`src/rtl/pipe_pkg.sv`:
```
// Shared types and per-boundary field widths for the 5-stage core pipeline registers.
package pipe_pkg;

  typedef enum logic [1:0] {
    EMPTY = 2'd0,
    ONE   = 2'd1,
    TWO   = 2'd2
  } skid_state_e;

  localparam int PIPE_CTRL_W   = 16;
  localparam int PIPE_DATA_W   = 112;

  localparam int IF_ID_CTRL_W  = 16;
  localparam int IF_ID_DATA_W  = 112;
  localparam int ID_EX_CTRL_W  = 16;
  localparam int ID_EX_DATA_W  = 112;
  localparam int EX_MEM_CTRL_W = 16;
  localparam int EX_MEM_DATA_W = 112;
  localparam int MEM_WB_CTRL_W = 16;
  localparam int MEM_WB_DATA_W = 112;

  // Held-entry count from the skid FSM state.
  function automatic logic [1:0] state_occ(input skid_state_e s);
    case (s)
      ONE:     return 2'd1;
      TWO:     return 2'd2;
      default: return 2'd0;
    endcase
  endfunction

endpackage

```
`src/rtl/pipe_stage_slot.sv`:
```
// One pipeline storage entry: valid bit, control field (zeroed whenever invalid) and data field.
module pipe_stage_slot #(
  parameter int CTRL_W = 16,
  parameter int DATA_W = 112
) (
  input  logic              clk,
  input  logic              reset_n,
  input  logic              kill,
  input  logic              load,
  input  logic              clear,
  input  logic [CTRL_W-1:0] load_ctrl,
  input  logic [DATA_W-1:0] load_data,
  output logic              valid,
  output logic [CTRL_W-1:0] ctrl,
  output logic [DATA_W-1:0] data
);

  logic              valid_reg;
  logic [CTRL_W-1:0] ctrl_reg;
  logic [DATA_W-1:0] data_reg;

  // Kill beats load beats clear; data only ever changes on load or reset.
  always_ff @(posedge clk or negedge reset_n) begin
    if (!reset_n) begin
      valid_reg <= 1'b0;
      ctrl_reg  <= '0;
      data_reg  <= '0;
    end else if (kill) begin
      valid_reg <= 1'b0;
      ctrl_reg  <= '0;
    end else if (load) begin
      valid_reg <= 1'b1;
      ctrl_reg  <= load_ctrl;
      data_reg  <= load_data;
    end else if (clear) begin
      valid_reg <= 1'b0;
      ctrl_reg  <= '0;
    end
  end

  assign valid = valid_reg;
  assign ctrl  = ctrl_reg;
  assign data  = data_reg;

endmodule

```
`src/rtl/pipe_stage_reg.sv`:
```
// Elastic valid/ready pipeline stage register with flush and bubble control zeroing.
// Define PIPE_SKID_EN for a two-entry skid version whose in_ready is registered-state only.
module pipe_stage_reg
  import pipe_pkg::*;
#(
  parameter int CTRL_W = PIPE_CTRL_W,
  parameter int DATA_W = PIPE_DATA_W
) (
  input  logic              clk,
  input  logic              reset_n,
  input  logic              flush,
  input  logic              in_valid,
  output logic              in_ready,
  input  logic [CTRL_W-1:0] in_ctrl,
  input  logic [DATA_W-1:0] in_data,
  output logic              out_valid,
  input  logic              out_ready,
  output logic [CTRL_W-1:0] out_ctrl,
  output logic [DATA_W-1:0] out_data,
  output logic [1:0]        occ
);

  logic accept;
  logic rel;

  assign accept = in_valid && in_ready;
  assign rel    = out_valid && out_ready;

`ifdef PIPE_SKID_EN

  skid_state_e       state_reg;
  skid_state_e       state_next;
  logic              head_load;
  logic              head_clear;
  logic              skid_load;
  logic              skid_clear;
  logic              skid_valid;
  logic [CTRL_W-1:0] skid_ctrl;
  logic [DATA_W-1:0] skid_data;
  logic [CTRL_W-1:0] head_src_ctrl;
  logic [DATA_W-1:0] head_src_data;

  // reset_n gating keeps in_ready low while reset is held.
  assign in_ready = reset_n && !flush && (state_reg != TWO);

  always_ff @(posedge clk or negedge reset_n) begin
    if (!reset_n) begin
      state_reg <= EMPTY;
    end else begin
      state_reg <= state_next;
    end
  end

  always_comb begin
    state_next    = state_reg;
    head_load     = 1'b0;
    head_clear    = 1'b0;
    skid_load     = 1'b0;
    skid_clear    = 1'b0;
    head_src_ctrl = in_ctrl;
    head_src_data = in_data;
    case (state_reg)
      EMPTY: begin
        if (accept) begin
          head_load  = 1'b1;
          state_next = ONE;
        end
      end
      ONE: begin
        if (accept && rel) begin
          head_load = 1'b1;
        end else if (accept) begin
          skid_load  = 1'b1;
          state_next = TWO;
        end else if (rel) begin
          head_clear = 1'b1;
          state_next = EMPTY;
        end
      end
      TWO: begin
        // Promote the skid entry to head; in_ready is low so nothing enters.
        if (rel) begin
          head_load     = 1'b1;
          head_src_ctrl = skid_ctrl;
          head_src_data = skid_data;
          skid_clear    = 1'b1;
          state_next    = ONE;
        end
      end
      default: state_next = EMPTY;
    endcase
    if (flush) begin
      state_next = EMPTY;
    end
  end

  pipe_stage_slot #(
    .CTRL_W (CTRL_W),
    .DATA_W (DATA_W)
  ) u_head (
    .clk       (clk),
    .reset_n   (reset_n),
    .kill      (flush),
    .load      (head_load),
    .clear     (head_clear),
    .load_ctrl (head_src_ctrl),
    .load_data (head_src_data),
    .valid     (out_valid),
    .ctrl      (out_ctrl),
    .data      (out_data)
  );

  pipe_stage_slot #(
    .CTRL_W (CTRL_W),
    .DATA_W (DATA_W)
  ) u_skid (
    .clk       (clk),
    .reset_n   (reset_n),
    .kill      (flush),
    .load      (skid_load),
    .clear     (skid_clear),
    .load_ctrl (in_ctrl),
    .load_data (in_data),
    .valid     (skid_valid),
    .ctrl      (skid_ctrl),
    .data      (skid_data)
  );

  // The skid slot is only ever valid in TWO, so its valid bit selects that count.
  assign occ = skid_valid ? 2'd2 : state_occ(state_reg);

`else

  assign in_ready = reset_n && !flush && (!out_valid || out_ready);

  pipe_stage_slot #(
    .CTRL_W (CTRL_W),
    .DATA_W (DATA_W)
  ) u_head (
    .clk       (clk),
    .reset_n   (reset_n),
    .kill      (flush),
    .load      (accept),
    .clear     (rel),
    .load_ctrl (in_ctrl),
    .load_data (in_data),
    .valid     (out_valid),
    .ctrl      (out_ctrl),
    .data      (out_data)
  );

  assign occ = {1'b0, out_valid};

`endif

endmodule

```
`config.mk`:
```
export PLATFORM = ihp-sg13g2
export DESIGN_NAME = pipe_stage_reg
export DESIGN_NICKNAME = d
export VERILOG_FILES = /design/src/rtl/pipe_pkg.sv /design/src/rtl/pipe_stage_slot.sv /design/src/rtl/pipe_stage_reg.sv
export SDC_FILE = /design/constraint.sdc
export NUM_CORES = 1
export LEC_CHECK = 0
export ABC_CLOCK_PERIOD_IN_PS = 1400
export BUFFER_PORTS_ARGS = -buffer_cell sg13g2_buf_2
export CAP_MARGIN = 10
export CORE_ASPECT_RATIO = 0.6
export CORE_MARGIN = 20
export CORE_UTILIZATION = 45
export DETAILED_ROUTE_END_ITERATION = 16
export GPL_ROUTABILITY_DRIVEN = 0
export PLACE_DENSITY = 0.78
export SLEW_MARGIN = 30
export SYNTH_ARGS = -nofsm -noshare
export SYNTH_HDL_FRONTEND = slang
export SYNTH_SLANG_ARGS = --single-unit
```
`constraint.sdc`:
```
create_clock -name clk -period 1.4 [get_ports clk]
set_input_delay 0.07 -clock clk [delete_from_list [all_inputs] [get_ports clk]]
set_output_delay 0.07 -clock clk [all_outputs]
set_load 0.05 [all_outputs]
```
# Yosys cells after proc, flatten, opt, wreduce, memory -nomap -nowiden

Index checks and enable logic that the tools add are counted.

Bitwise logic cells: 1
Multiplexer cells: 6
Reduce and logical (&&, ||, !) cells: 9

Operator list:

| operator            | number |
|---|---|
| 2-to-1 mux 16 bit   | 3 |
| logical AND 1 bit   | 4 |
| 2-to-1 mux 1 bit    | 3 |
| nonzero test 3 bit  | 1 |
| logical NOT 1 bit   | 2 |
| AND reduction 2 bit | 1 |
| logical OR 1 bit    | 1 |
| NOT 1 bit           | 1 |

Input bits: 133
Output and inout port bits: 132
Flip-flop bits (word level): 129
Word-level logic and storage cells: 19

# Depth between registers and ports, before layout

Gate-level depths: netlist of the first run.

Word-level depth: 6
Depth in mapped cells: 6
Mapped depth without buffers: 3

# Hierarchy

From an unflattened synthesis of the first run, not the netlist that was laid out.

Cell total of the unflattened synthesis: 322
Area total of the unflattened synthesis: 9,540.1 um^2

Modules (own cells, without submodules):

| module          | cells each | seq. area each (um^2) | times used | area an instance (um^2) |
|---|---|---|---|---|
| pipe_stage_slot | 313        | 6,319.6               | 1          | 9,456.7 |
| pipe_stage_reg  | 9          | 0.0                   | 1          | 83.5 |

# Worst setup path after synthesis of the first run

No wires, ideal clock.

Path type: register -> register
From: reg u_head.valid_reg (netlist: u_head.valid)
To: reg u_head.data_reg[10] (netlist: u_head.data[10])
Setup time: 0.123 ns
Clock period less this slack: 1.089 ns
Data required time: 1.277 ns
Setup slack: 0.311 ns
Arrival time: 0.966 ns
Cell stages (with the launch flop): 7
Path buffers: 3
Path through: dfrbpq_1 -> nand2b_1 -> nand3_1 -> buf_4 -> buf_16 -> buf_16 -> mux2_1

Word-level cells in the longest chain between the ends: 5

Ends and longest elaborated chain:

| element                       | RTL line              | source |
|---|---|---|
| from (decl)                   | pipe_stage_slot.sv:18 | `logic valid_reg;` |
| from (signal assigned)        | pipe_stage_slot.sv:25 | `valid_reg <= 1'b0;` |
| from (signal assigned)        | pipe_stage_slot.sv:29 | `valid_reg <= 1'b0;` |
| from (signal assigned)        | pipe_stage_slot.sv:32 | `valid_reg <= 1'b1;` |
| logical NOT 1 bit             | pipe_stage_reg.sv:134 | `assign in_ready = reset_n && !flush && (!out_valid \|\| out_ready);` |
| logical OR 1 bit              | pipe_stage_reg.sv:134 |  |
| logical AND 1 bit             | pipe_stage_reg.sv:134 |  |
| logical AND 1 bit             | pipe_stage_reg.sv:26  | `assign accept = in_valid && in_ready;` |
| AND reduction 2 bit (no line) | -                     |  |
| to (signal assigned)          | pipe_stage_slot.sv:34 | `data_reg <= load_data;` |
| to (decl)                     | pipe_stage_slot.sv:20 | `logic [DATA_W-1:0] data_reg;` |

Every way passes these cells.
A chain may end at the register's enable or synchronous reset.

# Worst setup path in the final report of the first run

From: reg u_head.valid_reg (netlist: u_head.valid)
To: reg u_head.valid_reg (netlist: u_head.valid)

Word-level cells in the longest chain between the ends: 6
Elaborated cells between the ends (all ways): 8
Classes of those cells: mux (2); reduce/logical (6)

Ends and longest elaborated chain:

| element           | RTL line              | source |
|---|---|---|
| logical NOT 1 bit | pipe_stage_reg.sv:134 |  |
| logical OR 1 bit  | pipe_stage_reg.sv:134 |  |
| logical AND 1 bit | pipe_stage_reg.sv:134 |  |
| logical AND 1 bit | pipe_stage_reg.sv:26  |  |
| 2-to-1 mux 1 bit  | pipe_stage_slot.sv:31 | `end else if (load) begin` |
| 2-to-1 mux 1 bit  | pipe_stage_slot.sv:28 | `end else if (kill) begin` |

Parallel ways exist; a longest one is shown, timed or not.

==> results of run 1 <==
## synthesized netlist by cell type
cell / count / area share, %
nor2b_2: 1 / 0.13
mux2_1: 112 / 22
inv_1: 16 / 0.93
nand3b_1: 1 / 0.13
o21ai_1: 17 / 1.6
buf_16: 11 / 5.3
tielo: 1 / 0.077
nand3_1: 17 / 1.6
nand2b_1: 1 / 0.096
buf_8: 1 / 0.25
a21oi_2: 1 / 0.15
dfrbpq_1: 129 / 67
and2_1: 1 / 0.096
buf_4: 3 / 0.46
buf_1: 5 / 0.39
## cells by family after synthesis
kind of cell | count (synthesis)
buffers and inverters | 36
AO/OA/AOI/OAI | 18
other | 1
AND/OR/NAND/NOR | 21
flip-flops | 129
multiplexers | 112
## what timing repair did
action	in CTS	in global routing
setup endpoints to repair	0	1
setup buffers	0	2
resized for setup	0	2
endpoints found under the hold margin	129	0
hold buffers	132	0
## layout make-up
cell class	count	area, um2
tie	1	7.26
sequential	129	6320
inverter	16	87.1
fill	655	4380
clock buffer	49	1500
multi-input combinational	151	2400
timing repair buffer	450	5010
clock inverter	1	5.44
## report_power, final
group | switching [mW] | internal, mW
registers | 0.281 | 5.80
clock network | 1.39 | 3.38
logic | 1.66 | 0.998
## cells in the final DEF, fill, tap and decap left out, types with 16 or more instances in the layout
| cell | instances |
|---|---|
| buf_1 | 36 |
| buf_16 | 16 |
| buf_2 | 279 |
| buf_8 | 35 |
| dfrbpq_1 | 128 |
| dlygate4sd3_1 | 132 |
| inv_1 | 17 |
| mux2_1 | 112 |
| nand3_1 | 17 |
| o21ai_1 | 17 |
## final timing paths
check                          startpoint              end  slack (ns)  cells after the start
max in group asynchronous         reset_n  u_head.data[29]        0.65                      5
min reg2reg                u_head.ctrl[7]   u_head.ctrl[7]        0.28                      2
max                          u_head.valid     u_head.valid        0.08                      7
max reg2reg                  u_head.valid     u_head.valid        0.08                      7
min                              in_valid   u_head.data[4]        0.10                      4
min in group asynchronous         reset_n   u_head.data[5]        0.18                      3
## per-stage QoR
stage	util (%)	total power [mW]	hold WS, ns
6_report	77.8	13.5	0.101
5_1_grt	77.8	13.8	0.114
4_1_cts	77.7	13.4	0.0463
3_5_place_dp	59.1	8.46	0.251
3_3_place_gp	59.1	8.41	0.247
2_1_floorplan	-	7.58	0.152
## routing by layer
metal	track usage (%)	vias up	share of wire (%)
Metal5	0	-	0.10
Metal4	0.0632	2	2.5
Metal3	17.3	121	43
Metal2	28.6	2228	54
Metal1	-	2172	-
## worst max-delay path, stage by stage (launching register included)
cell           delay, ns
dfrbpq_2            0.20
nand2b_1            0.07
nand3_1             0.14
buf_8               0.13
buf_2               0.12
buf_4               0.11
o21ai_1             0.04
dlygate4sd3_1       0.39
==> reports/metrics.csv, run 1 <==
stage,metric,value,unit
clock_tree,"Reg clk slew, reported paths",0.02,ns
timing,Final WS setup,0.0811,ns
floorplanning,Die Y,152,um
timing,Tightest Pin Transition,0.236,ns
power,pwr dens,881,nW/um2
clock_tree,Longest Clk Path Bufs,3,
synthesis,area of the mapped netlist,9410,um2
placed_design,DP Wirelength,19900,um
power,Leakage,465,nW
floorplanning,Initial Util,47.8,%
final_layout,design area,15300,um2
setup_path,critical path class,register to register,
timing,count of final hold-check violations,0,
setup_path,critical path data required time,1.65,ns
detailed_routing,total number of vias,4523,
placed_design,DP Cell Count,613,
timing,worst rel slew slack,90.6,%
setup_path,crit start category,register,
detailed_routing,DRC viols,0,
timing,max-fanout violation count,1,
detailed_routing,Metal4 WL,747,um
placed_design,dpl cell area,11600,um2
detailed_routing,drt wl/cell,37.4,um
timing,fmax,758,MHz
synthesis,Yosys reg bits,129,
outcome,failing checks,max-fanout violations,
clock_tree,Clock Latency Late Sink,0.37,ns
placed_design,# port buffers,263,
placed_design,post-place setup slack,0.229,ns
grt,grt ovf,0,
flow_run,maxcap violations,0,
floorplanning,die area,34500,um2
grt,first-pass GRT wire length,42300,um
timing,min cycle time layout,1.32,ns
synthesis,Syn Nets,450,
synthesis,Ys Warns,1,
grt,largest net degree at the start of global routing,17,
setup_path,crit path max fanout,8,
final_layout,ant diodes,0,
floorplanning,Core Footprint,19700,um2
final_layout,share of layout cells above drive strength 1,41.9,%
synthesis,mux cell area share after synthesis,21.6,%
detailed_routing,initial detailed-routing violation count,332,
outcome,outcome,"complete, but fails checks",
detailed_routing,final wirelength,29800,um
synthesis,"area fraction in and, or, nand and nor cells after synthesis",2.10,%
clock_tree,Sink Count,129,
clock_tree,TritonCTS clock tree,built,
synthesis,post-synthesis sequential area ratio,67.1,%
setup_path,Worst Setup End Kind,register,
timing,Final period util,94.2,%
final_layout,Syn-to-layout area delta,62.9,%
floorplanning,Placement Rows,28,
timing,Final TNS setup,0,ns
synthesis,Cells after Synth,317,
grt,initial antenna violation count,0,
floorplanning,Tap Cells,0,
clock_tree,H-tree Lvls,5,
detailed_routing,DR WL Metal3,12900,um
worst_hold_path,Worst Hold Class,input pin to register,
clock_tree,clock root buffer,buf_8,
timing,RSZ-0062 raised after global routing,no,
detailed_routing,post-DR vias/cell,5.68,
grt,gr usage total,11.2,%
floorplanning,io pins,265,
detailed_routing,length of routed wiring on Metal2,16100,um
synthesis,post-synthesis xor/xnor area fraction,0,%
final_layout,Final Instance Count excl. Fillers,797,
synthesis,syn_area_per_cell,29.7,um2
final_layout,Final Net Count,931,
timing,final setup violating endpoints,0,
synthesis,Compound-Gate Fraction of Synth Area,1.79,%
grt,vias in the first global route,4853,
final_layout,max reg flops,112,
clock_tree,CTS buffer count,49,
setup_path,CP arrival,1.57,ns
detailed_routing,post-route ant nets,0,
floorplanning,Die Width,227,um
power,Max VDD drop,0.0100,V
timing,"Slew Viols, Final",0,
synthesis,Synth cell types,15,
timing,Post-Route Skew,0.0171,ns
detailed_routing,router iterations before antenna repair,5,
synthesis,largest family of logic cells by synthesized area,multiplexers,
No activity file was read; power rests on OpenSTA's default activity.
==> run 2, diff against run 1 <==
ABC_AREA = 1   (was default)
GPL_ROUTABILITY_DRIVEN = default   (was 0)
PLACE_DENSITY = 0.77   (was 0.78)
==> run 2 against run 1 <==
Compared with the run above: the flow still finishes with violations (max-fanout violations); count of clock-buffer cells in the layout is the same; global-route usage grew 0.74 points; maximum frequency grew 0.20%; area after synthesis grew 2.9%; total power shrank 3.1%; sequential share of layout area shrank 1.6 points; worst setup slack gained 0.0026 ns; clock power is essentially flat; clock skew shrank 0.010 ns; critical path depth shrank 1; design area grew 4.1%; routed wire length grew 7.1%; highest routed layer unchanged.
==> reports/metrics.csv, run 2 <==
stage,metric,value,unit,change
outcome,outcome,"complete, but fails checks",,
outcome,failing checks,max-fanout violations,,
grt,vias in the first global route,5861,,+21%
synthesis,Syn Nets,689,,+53%
timing,Tightest Pin Transition,0.255,ns,+0.0195 ns
final_layout,Final Net Count,1182,,+27%
final_layout,design area,16000,um2,+4.1%
clock_tree,TritonCTS clock tree,built,,
final_layout,max reg flops,112,,unchanged
detailed_routing,router iterations before antenna repair,4,,-1
timing,worst rel slew slack,89.8,%,-0.78 points
timing,RSZ-0062 raised after global routing,no,,
placed_design,DP Wirelength,19600,um,-1.2%
timing,min cycle time layout,1.32,ns,-0.00263 ns
clock_tree,CTS buffer count,49,,unchanged
detailed_routing,post-DR vias/cell,5.54,,-2.4%
power,pwr dens,820,nW/um2,-6.9%
power,Leakage,487,nW,+4.9%
flow_run,maxcap violations,0,,unchanged
grt,largest net degree at the start of global routing,17,,unchanged
detailed_routing,DRC viols,0,,unchanged
detailed_routing,total number of vias,5802,,+28%
synthesis,dominant cells by area after synthesis,"dfrbpq_1 65%, o21ai_1 11%, nand2_1 9.6%, inv_1 6.4%, nand3_1 3.1%",,
detailed_routing,post-route ant nets,0,,unchanged
placed_design,dpl cell area,12300,um2,+5.3%
grt,grt ovf,0,,unchanged
setup_path,crit path max fanout,7,,-1
synthesis,area of the mapped netlist,9690,um2,+2.9%
power,Max VDD drop,0.0197,V,+97%
setup_path,FF-to-FF Start,u_head.valid,,
grt,gr usage total,11.9,%,+0.74 points
timing,final setup violating endpoints,0,,unchanged
setup_path,critical path data required time,1.64,ns,about the same
synthesis,syn_area_per_cell,17.4,um2,-41%
setup_path,CP arrival,1.56,ns,about the same
timing,max-fanout violation count,1,,unchanged
placed_design,Placer Congestion,0.589,,
grt,initial antenna violation count,0,,unchanged
setup_path,crit start category,register,,
timing,fmax,760,MHz,+0.20%
detailed_routing,length of routed wiring on Metal2,17500,um,+8.5%
setup_path,R2R Setup Slk,0.08,ns,about the same
synthesis,Ys Warns,1,,unchanged
final_layout,Syn-to-layout area delta,64.8,%,
timing,count of final hold-check violations,0,,unchanged
final_layout,"commonest non-fill, non-tap cell in the layout",buf_2,,
worst_hold_path,worst hold stages,4,,unchanged
worst_hold_path,Min-Delay Endpoint,u_head.ctrl[10],,
grt,first-pass GRT wire length,46900,um,+11%
synthesis,post-synth top area cell,dfrbpq_1,,
placed_design,DP Cell Count,864,,+41%
clock_tree,"Reg clk slew, reported paths",0.03,ns,about the same
clock_tree,Longest Clk Path Bufs,3,,unchanged
setup_path,Crit. Startpoint,u_head.valid,,
synthesis,Commonest cells post-synth,"129 x dfrbpq_1, 128 x nand2_1, 114 x inv_1",,
setup_path,R2R Path End,u_head.ctrl[0],,
synthesis,post-synthesis sequential area ratio,65.2,%,-1.9 points
floorplanning,die area,35300,um2,+2.3%
detailed_routing,drt wl/cell,30.5,um,-19%
timing,Final TNS setup,0,ns,unchanged
synthesis,area share of the largest cell type after synthesis,65.2,%,-1.9 points
clock_tree,H-tree Lvls,5,,unchanged
floorplanning,Placement Rows,29,,+3.6%
timing,Post-Route Skew,0.00708,ns,-0.0101 ns
floorplanning,Die Y,154,um,+1.1%
timing,Final period util,94.0,%,-0.19 points
clock_tree,Sink Count,129,,unchanged
final_layout,ant diodes,0,,unchanged
setup_path,critical path class,register to register,,
final_layout,Final Instance Count excl. Fillers,1048,,+31%
clock_tree,number of setup buffers added after CTS,0,,unchanged
floorplanning,Core Footprint,20700,um2,+5.2%
synthesis,most frequent cell after synthesis,dfrbpq_1,,
floorplanning,Tap Cells,0,,unchanged
final_layout,"commonest non-fill, non-tap cells in the layout","270 x buf_2, 134 x dlygate4sd3_1, 129 x dfrbpq_1, 128 x nand2_1, 115 x inv_1",,
placed_design,# port buffers,263,,unchanged
final_layout,share of layout cells above drive strength 1,31.0,%,-11 points
detailed_routing,Metal4 WL,1240,um,+66%
floorplanning,Initial Util,46.7,%,-1.0 points
worst_hold_path,Worst Hold Class,input pin to register,,
detailed_routing,DR WL Metal3,13200,um,+1.9%
detailed_routing,initial detailed-routing violation count,364,,+9.6%
clock_tree,post-CTS sizing,0,,unchanged
worst_hold_path,Hold Crit Start,out_ready,,
floorplanning,io pins,265,,unchanged
setup_path,Worst Setup End Kind,register,,
timing,worst hold margin,0.0684,ns,-0.0329 ns
clock_tree,Clock Latency Late Sink,0.36,ns,about the same
clock_tree,clock root buffer,buf_8,,
synthesis,Cells after Synth,556,,+75%
timing,"Slew Viols, Final",0,,unchanged
detailed_routing,final wirelength,32000,um,+7.1%
synthesis,Yosys reg bits,129,,unchanged
setup_path,Worst Reg-to-Reg Cells,6,,-1
synthesis,Synth cell types,14,,-1
floorplanning,Die Width,229,um,+1.2%
synthesis,"Primary FF master, synth",dfrbpq_1,,
-- run 2: cell types whose count changed in the layout (fill, tap and decap cells not counted), sizes merged --
| cell | before | now |
|---|---|---|
| nand2 | 0 | 129 |
| mux2 | 112 | 0 |
| inv | 17 | 115 |
| o21ai | 17 | 113 |
| buf | 367 | 391 |
| nand3 | 17 | 33 |
| dlygate4sd3 | 132 | 134 |
| nand2b | 1 | 0 |
| nand3b | 1 | 0 |
| nor2 | 0 | 1 |
| nor2b | 1 | 0 |
-- run 2: how the worst max path moves through the flow --
stage	to	slack, ns	cells after the start
2_1_floorplan	u_head.ctrl[10]	0.40	6
3_3_place_gp	u_head.data[29]	0.24	5
3_5_place_dp	u_head.data[29]	0.22	5
4_1_cts	u_head.ctrl[15]	0.18	6
5_1_grt	u_head.ctrl[0]	0.04	6
6_report	u_head.ctrl[0]	0.08	6
-- run 2: cell families after synthesis --
| kind of cell | after synthesis | share of synthesized area [%] |
|---|---|---|
| simple gates | 164 | 13.0 |
| buf+inv | 148 | 11.0 |
| flops | 129 | 65.2 |
| compound gates | 114 | 10.7 |
| other cells | 1 | 0.0749 |
-- run 2: metal layers --
layer	share of wire, %	vias to the layer above	GRT usage [%]
Metal2	55	2788	31.5
Metal4	3.9	2	0.199
Metal5	0.14	-	0.0597
Metal1	-	2811	-
Metal3	41	201	17.5
-- run 2: area by class of cell --
cell class / instances / area (um2)
fillers: 728 / 4760
flip-flops and latches: 129 / 6320
tie cells: 1 / 7.26
repair buffers: 476 / 5220
multi-input cells: 278 / 2290
inverters: 114 / 621
clock buffers: 49 / 1500
clock inverters: 1 / 5.44
-- run 2: critical path, stage by stage (launching register included) --
cell           delay, ns
dfrbpq_1            0.20
nand2_2             0.06
and2_1              0.16
buf_1               0.19
nand3_1             0.12
dlygate4sd3_1       0.42
nand2_1             0.05
-- run 2: power breakdown --
part           total (mW)  switching [mW]  internal [mW]
logic                2.37            1.59          0.779
registers            5.94           0.239           5.71
clock network        4.78            1.40           3.38
total                13.1            3.22           9.87
-- run 2: repair_timing --
| item | 4_1_cts | 5_1_grt |
|---|---|---|
| hold buffers | 134 | 0 |
| endpoints found under the setup margin | 0 | 0 |
| hold endpoints to repair | 129 | 0 |
-- run 2: per-stage QoR --
step,util (%),setup WS [ns],power [mW]
after detailed placement,59.2,0.221,8.00
after global routing,77.0,0.0436,13.4
after CTS,77.0,0.177,13.0
final,77.0,0.0837,13.1
after global placement,59.2,0.244,7.97
after floorplan,-,0.398,7.19
